==> src/rtl/sevenseg_scan_ctrl_if.sv <==
// Load handshake, display controls and pin outputs
// of the scanned seven-segment driver.
interface sevenseg_scan_ctrl_if #(
    parameter int N_DIGITS = 4,
    parameter int BIN_W    = 16
);
    logic [BIN_W-1:0]    bin_in;
    logic                load;
    logic                ready;
    logic [1:0]          mode;
    logic                lz_blank;
    logic                ovf;
    logic [N_DIGITS-1:0] an;
    logic [6:0]          seg;

    modport master (
        output bin_in, load, mode, lz_blank,
        input  ready, ovf, an, seg
    );

    modport slave (
        input  bin_in, load, mode, lz_blank,
        output ready, ovf, an, seg
    );
endinterface

==> src/rtl/sevenseg_scan_ctrl.sv <==
// Binary-to-BCD (shift-add-3) converter feeding a
// time-multiplexed N-digit seven-segment scanner.
module sevenseg_scan_ctrl #(
    parameter int N_DIGITS    = 4,
    parameter int BIN_W       = 16,
    parameter int SCAN_DIV    = 50000,
    parameter bit SEG_ACT_LOW = 1'b0,
    parameter bit AN_ACT_LOW  = 1'b1
) (
    input logic                clk,
    input logic                rst_n,
    sevenseg_scan_ctrl_if.slave bus
);

    localparam int BCD_CALC = (BIN_W * 302 + 999) / 1000 + 1;
    localparam int BCD_D    = (BCD_CALC < N_DIGITS) ? N_DIGITS : BCD_CALC;
    localparam int BCD_W    = BCD_D * 4;
    localparam int DISP_W   = N_DIGITS * 4;
    localparam int CNT_W    = $clog2(BIN_W);
    localparam int IDX_W    = $clog2(N_DIGITS);
    localparam int PRE_W    = $clog2(SCAN_DIV);

    localparam logic [CNT_W-1:0] CNT_LAST = CNT_W'(BIN_W - 1);
    localparam logic [IDX_W-1:0] IDX_LAST = IDX_W'(N_DIGITS - 1);
    localparam logic [PRE_W-1:0] PRE_LAST = PRE_W'(SCAN_DIV - 1);

    localparam logic [6:0] G_DASH  = 7'b0000001;
    localparam logic [6:0] G_BLANK = 7'b0000000;
    localparam logic [6:0] G_ALL   = 7'b1111111;

    localparam logic [6:0] SEG_OFF =
        SEG_ACT_LOW ? 7'h7F : 7'h00;
    localparam logic [N_DIGITS-1:0] AN_OFF =
        AN_ACT_LOW ? {N_DIGITS{1'b1}} : {N_DIGITS{1'b0}};

    typedef enum logic [1:0] {
        S_IDLE,
        S_SHIFT,
        S_COMMIT
    } state_t;

    state_t              r_state;
    logic [BIN_W-1:0]    r_bin;
    logic [BCD_W-1:0]    r_bcd;
    logic [CNT_W-1:0]    r_cnt;
    logic [DISP_W-1:0]   r_disp;
    logic                r_ovf;
    logic                r_ready;
    logic [PRE_W-1:0]    r_pre;
    logic [IDX_W-1:0]    r_idx;
    logic [N_DIGITS-1:0] r_an;
    logic [6:0]          r_seg;

    logic [BCD_W-1:0]    w_adj;
    logic                w_hi_nz;
    logic [3:0]          w_nib;
    logic                w_zero_up;
    logic                w_lz;
    logic [6:0]          w_glyph;
    logic [N_DIGITS-1:0] w_onehot;

    function automatic logic [6:0] f_glyph(input logic [3:0] d);
        case (d)
            4'd0:    f_glyph = 7'b1111110;
            4'd1:    f_glyph = 7'b0110000;
            4'd2:    f_glyph = 7'b1101101;
            4'd3:    f_glyph = 7'b1111001;
            4'd4:    f_glyph = 7'b0110011;
            4'd5:    f_glyph = 7'b1011011;
            4'd6:    f_glyph = 7'b1011111;
            4'd7:    f_glyph = 7'b1110000;
            4'd8:    f_glyph = 7'b1111111;
            4'd9:    f_glyph = 7'b1111011;
            default: f_glyph = 7'b0000000;
        endcase
    endfunction

    // Add-3 correction of every BCD nibble ahead of the next shift
    always_comb begin
        w_adj = r_bcd;
        for (int i = 0; i < BCD_D; i++) begin
            if (r_bcd[i*4 +: 4] >= 4'd5) begin
                w_adj[i*4 +: 4] = r_bcd[i*4 +: 4] + 4'd3;
            end
        end
    end

    generate
        if (BCD_D > N_DIGITS) begin : g_hi
            assign w_hi_nz = |r_bcd[BCD_W-1:DISP_W];
        end else begin : g_no_hi
            assign w_hi_nz = 1'b0;
        end
    endgenerate

    // Conversion FSM: capture, BIN_W shift steps, then commit
    always_ff @(posedge clk or negedge rst_n) begin
        if (!rst_n) begin
            r_state <= S_IDLE;
            r_bin   <= '0;
            r_bcd   <= '0;
            r_cnt   <= '0;
            r_disp  <= '0;
            r_ovf   <= 1'b0;
            r_ready <= 1'b1;
        end else begin
            unique case (r_state)
                S_IDLE: begin
                    if (bus.load) begin
                        r_bin   <= bus.bin_in;
                        r_bcd   <= '0;
                        r_cnt   <= '0;
                        r_ready <= 1'b0;
                        r_state <= S_SHIFT;
                    end
                end
                S_SHIFT: begin
                    r_bcd <= {w_adj[BCD_W-2:0], r_bin[BIN_W-1]};
                    r_bin <= r_bin << 1;
                    r_cnt <= r_cnt + CNT_W'(1);
                    if (r_cnt == CNT_LAST) begin
                        r_state <= S_COMMIT;
                    end
                end
                S_COMMIT: begin
                    r_disp  <= r_bcd[DISP_W-1:0];
                    r_ovf   <= w_hi_nz;
                    r_ready <= 1'b1;
                    r_state <= S_IDLE;
                end
                default: begin
                    r_ready <= 1'b1;
                    r_state <= S_IDLE;
                end
            endcase
        end
    end

    // Prescaler and digit scan index
    always_ff @(posedge clk or negedge rst_n) begin
        if (!rst_n) begin
            r_pre <= '0;
            r_idx <= '0;
        end else if (r_pre == PRE_LAST) begin
            r_pre <= '0;
            r_idx <= (r_idx == IDX_LAST) ? '0 : r_idx + IDX_W'(1);
        end else begin
            r_pre <= r_pre + PRE_W'(1);
        end
    end

    // Glyph for the current slot from mode, overflow and blanking
    always_comb begin
        w_nib     = 4'd0;
        w_zero_up = 1'b1;
        for (int i = 0; i < N_DIGITS; i++) begin
            if (r_idx == IDX_W'(i)) begin
                w_nib = r_disp[i*4 +: 4];
            end
            if (IDX_W'(i) >= r_idx && r_disp[i*4 +: 4] != 4'd0) begin
                w_zero_up = 1'b0;
            end
        end
        w_lz     = bus.lz_blank && (r_idx != '0) && w_zero_up;
        w_onehot = N_DIGITS'(1) << r_idx;
        w_glyph  = G_BLANK;
        unique case (bus.mode)
            2'd0: begin
                if (r_ovf) begin
                    w_glyph = G_DASH;
                end else if (w_lz) begin
                    w_glyph = G_BLANK;
                end else begin
                    w_glyph = f_glyph(w_nib);
                end
            end
            2'd1:    w_glyph = G_DASH;
            2'd2:    w_glyph = G_BLANK;
            default: w_glyph = G_ALL;
        endcase
    end

    // Registered pin drivers with polarity applied at the input
    always_ff @(posedge clk or negedge rst_n) begin
        if (!rst_n) begin
            r_an  <= AN_OFF;
            r_seg <= SEG_OFF;
        end else begin
            r_an  <= AN_ACT_LOW ? ~w_onehot : w_onehot;
            r_seg <= SEG_ACT_LOW ? ~w_glyph : w_glyph;
        end
    end

    assign bus.ready = r_ready;
    assign bus.ovf   = r_ovf;
    assign bus.an    = r_an;
    assign bus.seg   = r_seg;

endmodule
==> src/flat_wrapper.sv <==
// flat-port wrapper written by rule: the top's interface ports become plain ports
module sevenseg_scan_ctrl_flat 
#(
    parameter int N_DIGITS    = 4,
    parameter int BIN_W       = 16,
    parameter int SCAN_DIV    = 50000,
    parameter bit SEG_ACT_LOW = 1'b0,
    parameter bit AN_ACT_LOW  = 1'b1
)
  (clk, rst_n, bus_bin_in, bus_load, bus_mode, bus_lz_blank, bus_ready, bus_ovf, bus_an, bus_seg);
  sevenseg_scan_ctrl_if #(.N_DIGITS(N_DIGITS), .BIN_W(BIN_W)) bus_i ();
  input logic clk;
  input logic rst_n;
  input wire logic [$bits(bus_i.bin_in)-1:0] bus_bin_in;
  input wire logic [$bits(bus_i.load)-1:0] bus_load;
  input wire logic [$bits(bus_i.mode)-1:0] bus_mode;
  input wire logic [$bits(bus_i.lz_blank)-1:0] bus_lz_blank;
  output wire logic [$bits(bus_i.ready)-1:0] bus_ready;
  output wire logic [$bits(bus_i.ovf)-1:0] bus_ovf;
  output wire logic [$bits(bus_i.an)-1:0] bus_an;
  output wire logic [$bits(bus_i.seg)-1:0] bus_seg;
  assign bus_i.bin_in = bus_bin_in;
  assign bus_i.load = bus_load;
  assign bus_i.mode = bus_mode;
  assign bus_i.lz_blank = bus_lz_blank;
  assign bus_ready = bus_i.ready;
  assign bus_ovf = bus_i.ovf;
  assign bus_an = bus_i.an;
  assign bus_seg = bus_i.seg;
  sevenseg_scan_ctrl #(.N_DIGITS(N_DIGITS), .BIN_W(BIN_W), .SCAN_DIV(SCAN_DIV), .SEG_ACT_LOW(SEG_ACT_LOW), .AN_ACT_LOW(AN_ACT_LOW)) u_core (.clk(clk), .rst_n(rst_n), .bus(bus_i));
endmodule
==> config.mk <==
export PLATFORM = asap7
export DESIGN_NAME = sevenseg_scan_ctrl_flat
export DESIGN_NICKNAME = d
export VERILOG_FILES = /design/src/rtl/sevenseg_scan_ctrl_if.sv /design/src/rtl/sevenseg_scan_ctrl.sv /design/src/flat_wrapper.sv
export SDC_FILE = /design/constraint.sdc
export NUM_CORES = 1
export LEC_CHECK = 0
export BUFFER_PORTS_ARGS = -buffer_cell BUFx2_ASAP7_75t_R
export CAP_MARGIN = 20
export CORE_UTILIZATION = 50
export CORNER = TC
export CTS_CLUSTER_DIAMETER = 40
export DETAILED_ROUTE_END_ITERATION = 10
export PLACE_DENSITY_LB_ADDON = 0.15
export SYNTH_ARGS = -nofsm -noshare
export SYNTH_HDL_FRONTEND = slang
export SYNTH_SLANG_ARGS = --single-unit
==> constraint.sdc <==
# times in ps, capacitances in fF
create_clock -name clk -period 380 [get_ports clk]
set_input_delay 38 -clock clk [delete_from_list [all_inputs] [get_ports clk]]
set_output_delay 38 -clock clk [all_outputs]
set_load 0.5 [all_outputs]
==> results of run 1 <==
[synth_stat cells, drive strengths merged]
library cell | instances | area (µm²)
AND3 | 22 | 1.92
OAI22 | 14 | 2.04
XOR2 | 6 | 0.962
TIEHI | 1 | 0.0437
OA22 | 1 | 0.146
NOR2 | 12 | 1.05
OA211 | 29 | 3.38
OA31 | 1 | 0.219
AO32 | 12 | 1.40
AO211 | 4 | 0.933
OAI21 | 17 | 1.98
OR5 | 1 | 0.117
OA21 | 20 | 2.04
OR2 | 5 | 0.437
OR4 | 9 | 0.933
AO21 | 26 | 2.27
OR3 | 14 | 1.22
AND5 | 1 | 0.117
XNOR2 | 9 | 1.44
AOI21 | 25 | 2.92
NAND2 | 49 | 4.29
AND4 | 3 | 0.306
AOI211 | 4 | 0.700
BUF | 32 | 2.77
AND2 | 14 | 1.22
OA222 | 1 | 0.175
DFFASRHQN | 93 | 35.3
AO221 | 3 | 0.452
INV | 47 | 2.11
[cell type report]
type | count | share of cell area
Clock buffer | 13 | 0.0207
Clock inverter | 3 | 0.00336
Sequential cell | 93 | 0.427
Inverter | 47 | 0.0256
Tap cell | 88 | 0.0311
Tie cell | 93 | 0.0493
Multi-Input combinational cell | 302 | 0.396
Timing Repair Buffer | 50 | 0.0468
[worst max-delay path, cell delays in order, from the launching register on]
cell	delay, ps
DFFASRHQNx1	117
BUFx3	42
NAND2x1	9
OA211x2	39
OR2x2	35
OR4x1	39
AO32x1	32
BUFx2	20
[logic make-up after synthesis]
| family | Yosys count | share of synthesized area |
|---|---|---|
| AOI/OAI and AO/OA | 157 | 0.256 |
| xor gates and xnor gates | 15 | 0.0330 |
| buffers and inverters | 79 | 0.0670 |
| DFF | 93 | 0.484 |
| other | 1 | 0.000600 |
| and+or+nand+nor | 130 | 0.159 |
[state kept, by name, indices dropped and copies added, names as in the netlist]
register and cells:
u_core.r_bin 16, u_core.bus.ready 1, u_core.r_idx 2, u_core.r_cnt 4, u_core.bus.an 4, u_core.bus.seg 7, u_core.r_pre 16, u_core.r_state 2
u_core.r_disp 16, u_core.bus.ovf 1, u_core.r_bcd 24
[where the power goes]
part,internal [W],switching [W],total [W]
Clock,0.0000886,0.0000990,0.000188
Sequential,0.000377,0.000114,0.000491
Combinational,0.000281,0.000265,0.000546
[layer usage]
metal  vias up  global-route usage
M3         198               0.165
M7           -                   0
M4          27              0.0184
M6           0                   0
M5           0              0.0262
M1        1806                   -
M2        2732               0.174
[worst min-delay path by stage]
stage,startpoint,cells past startpoint,end,slack (ps)
floorplan,rst_n,0,u_core.bus.an[0]$_DFF_PN1_,11
global placement,u_core.r_bin[10]$_DFFE_PN0P_,1,u_core.r_bin[10]$_DFFE_PN0P_,56
detailed placement,u_core.r_bin[10]$_DFFE_PN0P_,1,u_core.r_bin[10]$_DFFE_PN0P_,57
CTS,bus_load,3,u_core.bus.ready$_DFFE_PN1P_,1
global route,bus_bin_in[6],4,u_core.r_bin[6]$_DFFE_PN0P_,7
finish,rst_n,2,u_core.bus.seg[6]$_DFF_PN0_,9
[stage by stage]
stage / total power [W] / hold slack [ps]
floorplan: 0.000987 / 11.3
global placement: 0.00103 / 56.3
detailed placement: 0.00104 / 57.4
CTS: 0.00123 / 1.25
global route: 0.00127 / 6.83
finish: 0.00122 / 9.22
==> impl_metrics.json, run 1 <==
{
  "cp.arrival_ps": 400,
  "final_cell_mix": "DFFASRHQNx1 (93), TIEHIx1 (93), NAND2x1 (49)",
  "leakagePower_nw": 54.1,
  "wirelength_um": 1200,
  "grt_first_pass_wirelength_um": 2020,
  "synth_seq_cells": 93,
  "cap_violations": 0,
  "placed_cells": 667,
  "grt_max_degree": 56,
  "yosysWarningCount": 1,
  "clock_sinks": 93,
  "dieHeight_um": 14.1,
  "post_layout_nonfiller_instances": 689,
  "grt_pass1_vias": 4374,
  "rsz0062_at_grt": "false",
  "synth_area_um2": 72.9,
  "ir_drop_mv": 4.24,
  "relSlewSlack": 0.442,
  "dieArea_um2": 198,
  "remaining_drc_errors": 0,
  "wl_m3_um": 620,
  "postCtsHoldBufs": 5,
  "min_period_ps": 337,
  "setup_tns_ps": 0,
  "finish.utilization": 0.577,
  "r2r_cells": 7,
  "cts_setup_buffers": 0,
  "numPortBuffers": 34,
  "reg2reg_slack_ps": 43,
  "preCtsSetupSlack_ps": 61.5,
  "finClkSkew_ps": 4.37,
  "nNetsFinal": 618,
  "drive_gt1_frac": 0.266,
  "row_count": 44,
  "cp.required_ps": 443,
  "fin_crit_sh": 0.888,
  "ios": 35,
  "timing.rr.start": "u_core.r_idx[1]$_DFFE_PN0P_",
  "grt_remaining_overflow": 0,
  "post_drt_wl_per_cell_um": 1.74,
  "cts_buffer_depth": 2,
  "drtPass1Iterations": 4,
  "clk_pin_slew_ps": 28,
  "cts_tree": "done",
  "final_antenna_net_count": 0,
  "seq_area_um2": 35.3,
  "status": "complete, no violations",
  "numCtsBuffers": 9,
  "clkLatencyLatePin_ps": 66,
  "drt_iter0_drc": 165,
  "wl_m2_um": 470,
  "hold_viol": 0,
  "finalWeightedCongestion": 0.521,
  "hpwlAfterDp_um": 869,
  "stdcell_area_um2": 82.5,
  "antenna_cells": 0,
  "syn_avg_cell_area_um2": 0.153,
  "m4_length_um": 78,
  "powerDensity_mw_per_mm2": 14800,
  "vias": 4763,
  "h-tree-depth": 3,
  "syn_inst": 475,
  "start_util": 0.509,
  "dpl_cell_area_um2": 80.1,
  "slew_violations": 0,
  "setup_viol": 0,
  "coreArea_um2": 143,
  "vias_per_cell": 6.91,
  "fillers": 737,
  "crit_path_start_kind": "flop",
  "rr_endpoint": "u_core.bus.seg[1]$_DFF_PN0_",
  "critPathCapture": "u_core.bus.seg[1]$_DFF_PN0_",
  "setup.worst_path.class": "reg2reg",
  "grt_use_total": 0.0785,
  "die_w_um": 14.1,
  "startpoint": "u_core.r_idx[1]$_DFFE_PN0P_",
  "fmax_mhz": 2960,
  "ys_types": 36,
  "yosysSeqAreaShare": 0.484,
  "crit_fanout": 14,
  "fin_ws_ps": 42.6,
  "syn_to_final_growth_pct": 13.3,
  "top_layer": "M5",
  "endpoint_kind": "flop",
  "worst_slew_pin_slew_ps": 178,
  "cts_resized": 0,
  "cts_root_buffer": "BUFx4",
  "hold_path.class": "in2async",
  "multi_input_area_um2": 32.7
}
Power figures use the tool's default switching activity.
==> inputs of run 2 (changes only) <==
BUFFER_PORTS_ARGS = unset   (was -buffer_cell BUFx2_ASAP7_75t_R)
DONT_BUFFER_PORTS = 1   (was unset)
==> run 2 against run 1 <==
  * Clock skew shrank 0.31 ps
  * Worst setup slack gained 18 ps
  * Via count grew 0.38%
  * Non-clock buffer count shrank 11
  * Utilization shrank 0.89 points
  * Critical path type unchanged
  * Largest cell class unchanged
  * Largest power group unchanged
==> impl_metrics.json, run 2 (synthesis results as in run 1) <==
{
  "wl_m3_um": 614,
  "drt_iter0_drc": 130,
  "status": "complete, no violations",
  "crit_path_start_kind": "flop",
  "cp.required_ps": 433,
  "fmax_mhz": 3130,
  "setup_tns_ps": 0,
  "cap_violations": 0,
  "min_period_ps": 320,
  "finClkSkew_ps": 4.06,
  "cts_root_buffer": "BUFx4",
  "start_util": 0.509,
  "numPortBuffers": 0,
  "fin_crit_sh": 0.842,
  "antenna_cells": 0,
  "dieArea_um2": 198,
  "m4_length_um": 99,
  "finalWeightedCongestion": 0.530,
  "fillers": 727,
  "h-tree-depth": 3,
  "fin_ws_ps": 60.2,
  "crit_top_cell": "OR3x1",
  "slowest_delay_ps": 80,
  "nNetsFinal": 607,
  "clkLatencyLatePin_ps": 66,
  "powerDensity_mw_per_mm2": 14600,
  "setup_viol": 0,
  "stdcell_area_um2": 81.3,
  "endpoint_kind": "flop",
  "cts_buffer_depth": 2,
  "die_w_um": 14.1,
  "clk_pin_slew_ps": 28,
  "grt_pass1_vias": 4477,
  "grt_remaining_overflow": 0,
  "ir_drop_mv": 4.88,
  "whs_ps": 7.79,
  "drtPass1Iterations": 4,
  "preCtsSetupSlack_ps": 63.2,
  "final_cell_mix": "DFFASRHQNx1 (93), TIEHIx1 (93), NAND2x1 (49)",
  "dieHeight_um": 14.1,
  "worstPathCellList": "OR4x1, OR3x1, OR3x1, OR2x2, XOR2x2",
  "rsz0062_at_grt": "false",
  "syn_to_final_growth_pct": 11.5,
  "hpwlAfterDp_um": 831,
  "setup.worst_path.class": "reg2reg",
  "hold_viol": 0,
  "vias": 4781,
  "grt_use_total": 0.0786,
  "critPathSlowestCell": "DFFASRHQNx1",
  "largest_register_ff_count": 24,
  "worstPathBufferInverterCount": 0,
  "crit_fanout": 8,
  "critical-path-top-delay-family": "simple AND/OR/NAND/NOR gates",
  "wl_m2_um": 461,
  "remaining_drc_errors": 0,
  "hold_path.class": "in2reg",
  "vias_per_cell": 7.05,
  "cts_tree": "done",
  "clock_sinks": 93,
  "final_antenna_net_count": 0,
  "worst_slew_pin_slew_ps": 236,
  "largest-register": "u_core.r_bcd",
  "cp.arrival_ps": 372,
  "grt_max_degree": 94,
  "drive_gt1_frac": 0.253,
  "ios": 35,
  "wirelength_um": 1200,
  "leakagePower_nw": 52.4,
  "relSlewSlack": 0.261,
  "slew_violations": 0,
  "p_total_w": 0.00119,
  "numCtsBuffers": 9,
  "dpl_cell_area_um2": 77.5,
  "coreArea_um2": 143,
  "grt_first_pass_wirelength_um": 2060,
  "row_count": 44,
  "post_drt_wl_per_cell_um": 1.78
}
run 2: changes by cell type in the layout (fill, tap and decap cells not counted):
cell / previous run / this run
INVx3: 1 / 2
INVx5: 0 / 2
BUFx6f: 1 / 0
BUFx10: 3 / 0
BUFx2: 39 / 31
BUFx3: 10 / 9
INVx6: 1 / 0
run 2: worst register-to-register path, stage by stage, from the launching register on:
cell	delay [ps]
DFFASRHQNx1	80
OR4x1	68
OR3x1	56
OR3x1	43
OR2x2	28
XOR2x2	33
run 2: report_power, final:
part           internal (W)  switching (W)  total [W]
Combinational      0.000276       0.000266   0.000542
Clock             0.0000547      0.0000996   0.000154
Sequential         0.000377       0.000113   0.000490
run 2: path summary, 6_finish.rpt:
kind / endpoint / slack (ps) / depth (start not counted) / from
worst max-delay path: u_core.r_pre[13]$_DFF_PN0_ / 60 / 5 / u_core.r_pre[0]$_DFF_PN0_
worst max register to register: u_core.r_pre[13]$_DFF_PN0_ / 60 / 5 / u_core.r_pre[0]$_DFF_PN0_
worst min-delay path: u_core.r_bin[0]$_DFFE_PN0P_ / 8 / 3 / bus_bin_in[0]
max in group asynchronous: u_core.bus.an[2]$_DFF_PN1_ / 231 / 4 / rst_n
min in group asynchronous: u_core.bus.seg[1]$_DFF_PN0_ / 11 / 4 / rst_n
worst min register to register: u_core.r_bin[2]$_DFFE_PN0P_ / 56 / 1 / u_core.r_bin[2]$_DFFE_PN0P_
run 2: timing repair:
action,4_1_cts,5_1_grt
endpoints found under the hold margin,117,9
setup buffers,0,0
hold buffers,28,2
run 2: metal layers:
layer  vias up  track usage
M5           2       0.0256
M2        2724        0.178
M1        1784            -
M3         241        0.162
M4          30       0.0192
M7           -            0
M6           0            0
run 2: cell type report:
cell class                      instances  area [µm²]  share of cell area
Sequential cell                        93        35.3               0.434
Tap cell                               88        2.57              0.0316
Inverter                               47        2.11              0.0260
Tie cell                               93        4.07              0.0501
Clock inverter                          5       0.437             0.00538
Timing Repair Buffer                   39        3.08              0.0379
Multi-Input combinational cell        302        32.7               0.402
Clock buffer                           11        1.06              0.0131
run 2: through the flow:
stage,cells,util
3_5_place_dp,632,0.542
5_1_grt,678,0.568
6_report,678,0.568
3_3_place_gp,632,0.542
4_1_cts,676,0.567
2_1_floorplan,567,-
==> inputs of run 3 (changes only) <==
ABC_AREA = 1   (was unset)
clock period = 290 ps   (was 380 ps; I/O delays follow)
==> run 3 against run 2 <==
  * Synthesized cell count up 3.4%
  * Fmax up 16%
  * Utilization up 2.6 points
  * Count of clock-buffer cells in the layout up 3
  * Clock skew up 0.58 ps
  * Worst hold slack worse by 2.9 ps
  * Final cell count up 7.7%
  * Via count down 2.2%
  * Non-clock buffer count up 22
  * Critical path depth up 5
  * Largest power group unchanged
==> impl_metrics.json, run 3 <==
{
  "crit_top_cell": "NAND2x1",
  "dieHeight_um": 14.0,
  "fmax_mhz": 3640,
  "syn_to_final_growth_pct": 16.6,
  "crit_fanout": 12,
  "endpoint_kind": "flop",
  "dieArea_um2": 197,
  "synth_compound_area_frac": 0.228,
  "drt_iter0_drc": 107,
  "final_antenna_net_count": 0,
  "coreArea_um2": 142,
  "grt_max_degree": 73,
  "row_count": 44,
  "syn_avg_cell_area_um2": 0.148,
  "status": "complete, no violations",
  "critPathSlowestCell": "DFFASRHQNx1",
  "fin_crit_sh": 0.948,
  "p_total_w": 0.00160,
  "cts_buffer_depth": 2,
  "setup.worst_path.class": "reg2reg",
  "grt_first_pass_wirelength_um": 1960,
  "clk_pin_slew_ps": 26,
  "synth_xor_area_frac": 0.0354,
  "numPortBuffers": 0,
  "synth.area.top_cells": "DFFASRHQNx1 (49%), AO21x1 (7.1%), OAI21x1 (6.9%), INVx1 (4.8%), NOR2x1 (4.3%)",
  "largest-register": "u_core.r_bcd",
  "synthSimpleGateAreaFrac": 0.176,
  "m4_length_um": 74,
  "ir_drop_mv": 5.20,
  "synth_comb_area_leader": "compound AO/OA/AOI/OAI gates",
  "synth_seq_cells": 93,
  "final_cell_mix": "DFFASRHQNx1 (93), TIEHIx1 (93), INVx1 (79)",
  "grt_use_total": 0.0770,
  "drtPass1Iterations": 3,
  "synth-async-reset-ratio": 1.00,
  "largest_register_ff_count": 24,
  "wl_m2_um": 437,
  "hold_viol": 0,
  "min_period_ps": 275,
  "yosysMostFrequentCell": "DFFASRHQNx1",
  "crit_path_start_kind": "flop",
  "yosysWarningCount": 1,
  "cts_root_buffer": "BUFx4",
  "ys.flop_type": "DFFASRHQNx1",
  "leakagePower_nw": 55.8,
  "yosys.area.top_type": "DFFASRHQNx1",
  "reg2reg_slack_ps": 15,
  "antenna_cells": 0,
  "wl_m3_um": 623,
  "remaining_drc_errors": 0,
  "synth_commonest_cells": "DFFASRHQNx1 (93), INVx1 (80), AO21x1 (59), OAI21x1 (43), NOR2x1 (36)",
  "synth_area_um2": 72.5,
  "h-tree-depth": 3,
  "numCtsBuffers": 9,
  "cts_tree": "done",
  "powerDensity_mw_per_mm2": 19000,
  "grt_remaining_overflow": 0,
  "vias": 4674,
  "worstPathBufferInverterCount": 3,
  "synth_fa_ha_area_frac": 0,
  "ios": 35,
  "synth_top_area_frac": 0.486,
  "drive_gt1_frac": 0.199,
  "syn_inst": 491,
  "start_util": 0.509,
  "setup_tns_ps": 0,
  "post_drt_wl_per_cell_um": 1.60,
  "clkLatencyLatePin_ps": 65,
  "ys_types": 29,
  "finalWeightedCongestion": 0.534,
  "wirelength_um": 1170,
  "setup_viol": 0,
  "worst_slew_pin_slew_ps": 160,
  "grt_pass1_vias": 4301,
  "cp.required_ps": 337,
  "cap_violations": 0,
  "yosysSeqAreaShare": 0.486,
  "slowest_delay_ps": 63,
  "rsz0062_at_grt": "false",
  "die_w_um": 14.0,
  "hold_path.class": "in2reg",
  "worstPathCellList": "BUFx6f, INVx3, NOR2x1, NAND2x1, NAND2x1, NOR2x2, AO21x1, INVx1, AND2x2, OAI21x1",
  "hpwlAfterDp_um": 813,
  "cp.arrival_ps": 322,
  "clock_sinks": 93,
  "finClkSkew_ps": 4.64,
  "slew_violations": 0,
  "critical-path-top-delay-family": "simple AND/OR/NAND/NOR gates",
  "relSlewSlack": 0.500,
  "vias_per_cell": 6.40,
  "nNetsFinal": 660
}
-- run 3: logic make-up after synthesis --
logic type,Yosys count
compound gates,155
simple gates,126
buf+inv,100
flops,93
xor+xnor,16
other cells,1
-- run 3: layer usage --
layer / GRT usage / up-vias / part of all wire
M1: - / 1818 / -
M3: 0.163 / 199 / 0.53
M5: 0.0268 / 0 / 0.027
M7: 0 / - / 0
M6: 0 / 0 / 0
M2: 0.167 / 2626 / 0.37
M4: 0.0188 / 31 / 0.063
-- run 3: worst reg2reg max path, stage delays in order, from the launching register on --
cell         delay [ps]
DFFASRHQNx1          63
BUFx6f               32
INVx3                23
NOR2x1               20
NAND2x1              16
NAND2x1              15
NOR2x2               20
AO21x1               29
INVx1                10
AND2x2               20
OAI21x1              11
-- run 3: where the power goes --
part / switching, W / internal, W
registers: 0.000101 / 0.000482
logic: 0.000422 / 0.000350
clock network: 0.000122 / 0.000127
total: 0.000644 / 0.000959
-- run 3: timing repair --
action,CTS,global route
endpoints found under the hold margin,117,0
setup buffers,0,1
hold buffers,44,0
endpoints found under the setup margin,0,6
-- run 3: final timing paths --
check,end,startpoint,cells past startpoint
worst max-delay path,u_core.bus.seg[1]$_DFF_PN0_,u_core.r_idx[1]$_DFFE_PN0P_,10
min in group asynchronous,u_core.r_disp[2]$_DFFE_PN0P_,rst_n,3
worst min register to register,u_core.r_bin[2]$_DFFE_PN0P_,u_core.r_bin[2]$_DFFE_PN0P_,1
max in group asynchronous,u_core.bus.ready$_DFFE_PN1P_,rst_n,3
worst max register to register,u_core.bus.seg[1]$_DFF_PN0_,u_core.r_idx[1]$_DFFE_PN0P_,10
worst min-delay path,u_core.r_bin[15]$_DFFE_PN0P_,bus_bin_in[15],3
-- run 3: final cells by class --
class                      count  area (µm²)
clock buffer                  14        1.91
clock inverter                 1      0.0875
fill                         747        57.9
inverter                      83        3.72
multi-input combinational    297        31.8
sequential                    93        35.3
tap                           88        2.57
tie                           93        4.07
timing repair buffer          61        5.15
-- run 3: stage by stage --
stage / cells / utilization / area [µm²] / hold WS [ps] / worst slack [ps]
detailed placement: 670 / 0.555 / 79.1 / 9.79 / 4.93
global route: 730 / 0.594 / 84.6 / 0.382 / 4.86
floorplan: 583 / - / 76.6 / 2.33 / 18.3
finish: 730 / 0.594 / 84.6 / 4.91 / 15.0
global placement: 670 / 0.555 / 79.1 / 9.64 / 10.1
CTS: 729 / 0.593 / 84.4 / 0.731 / 6.15
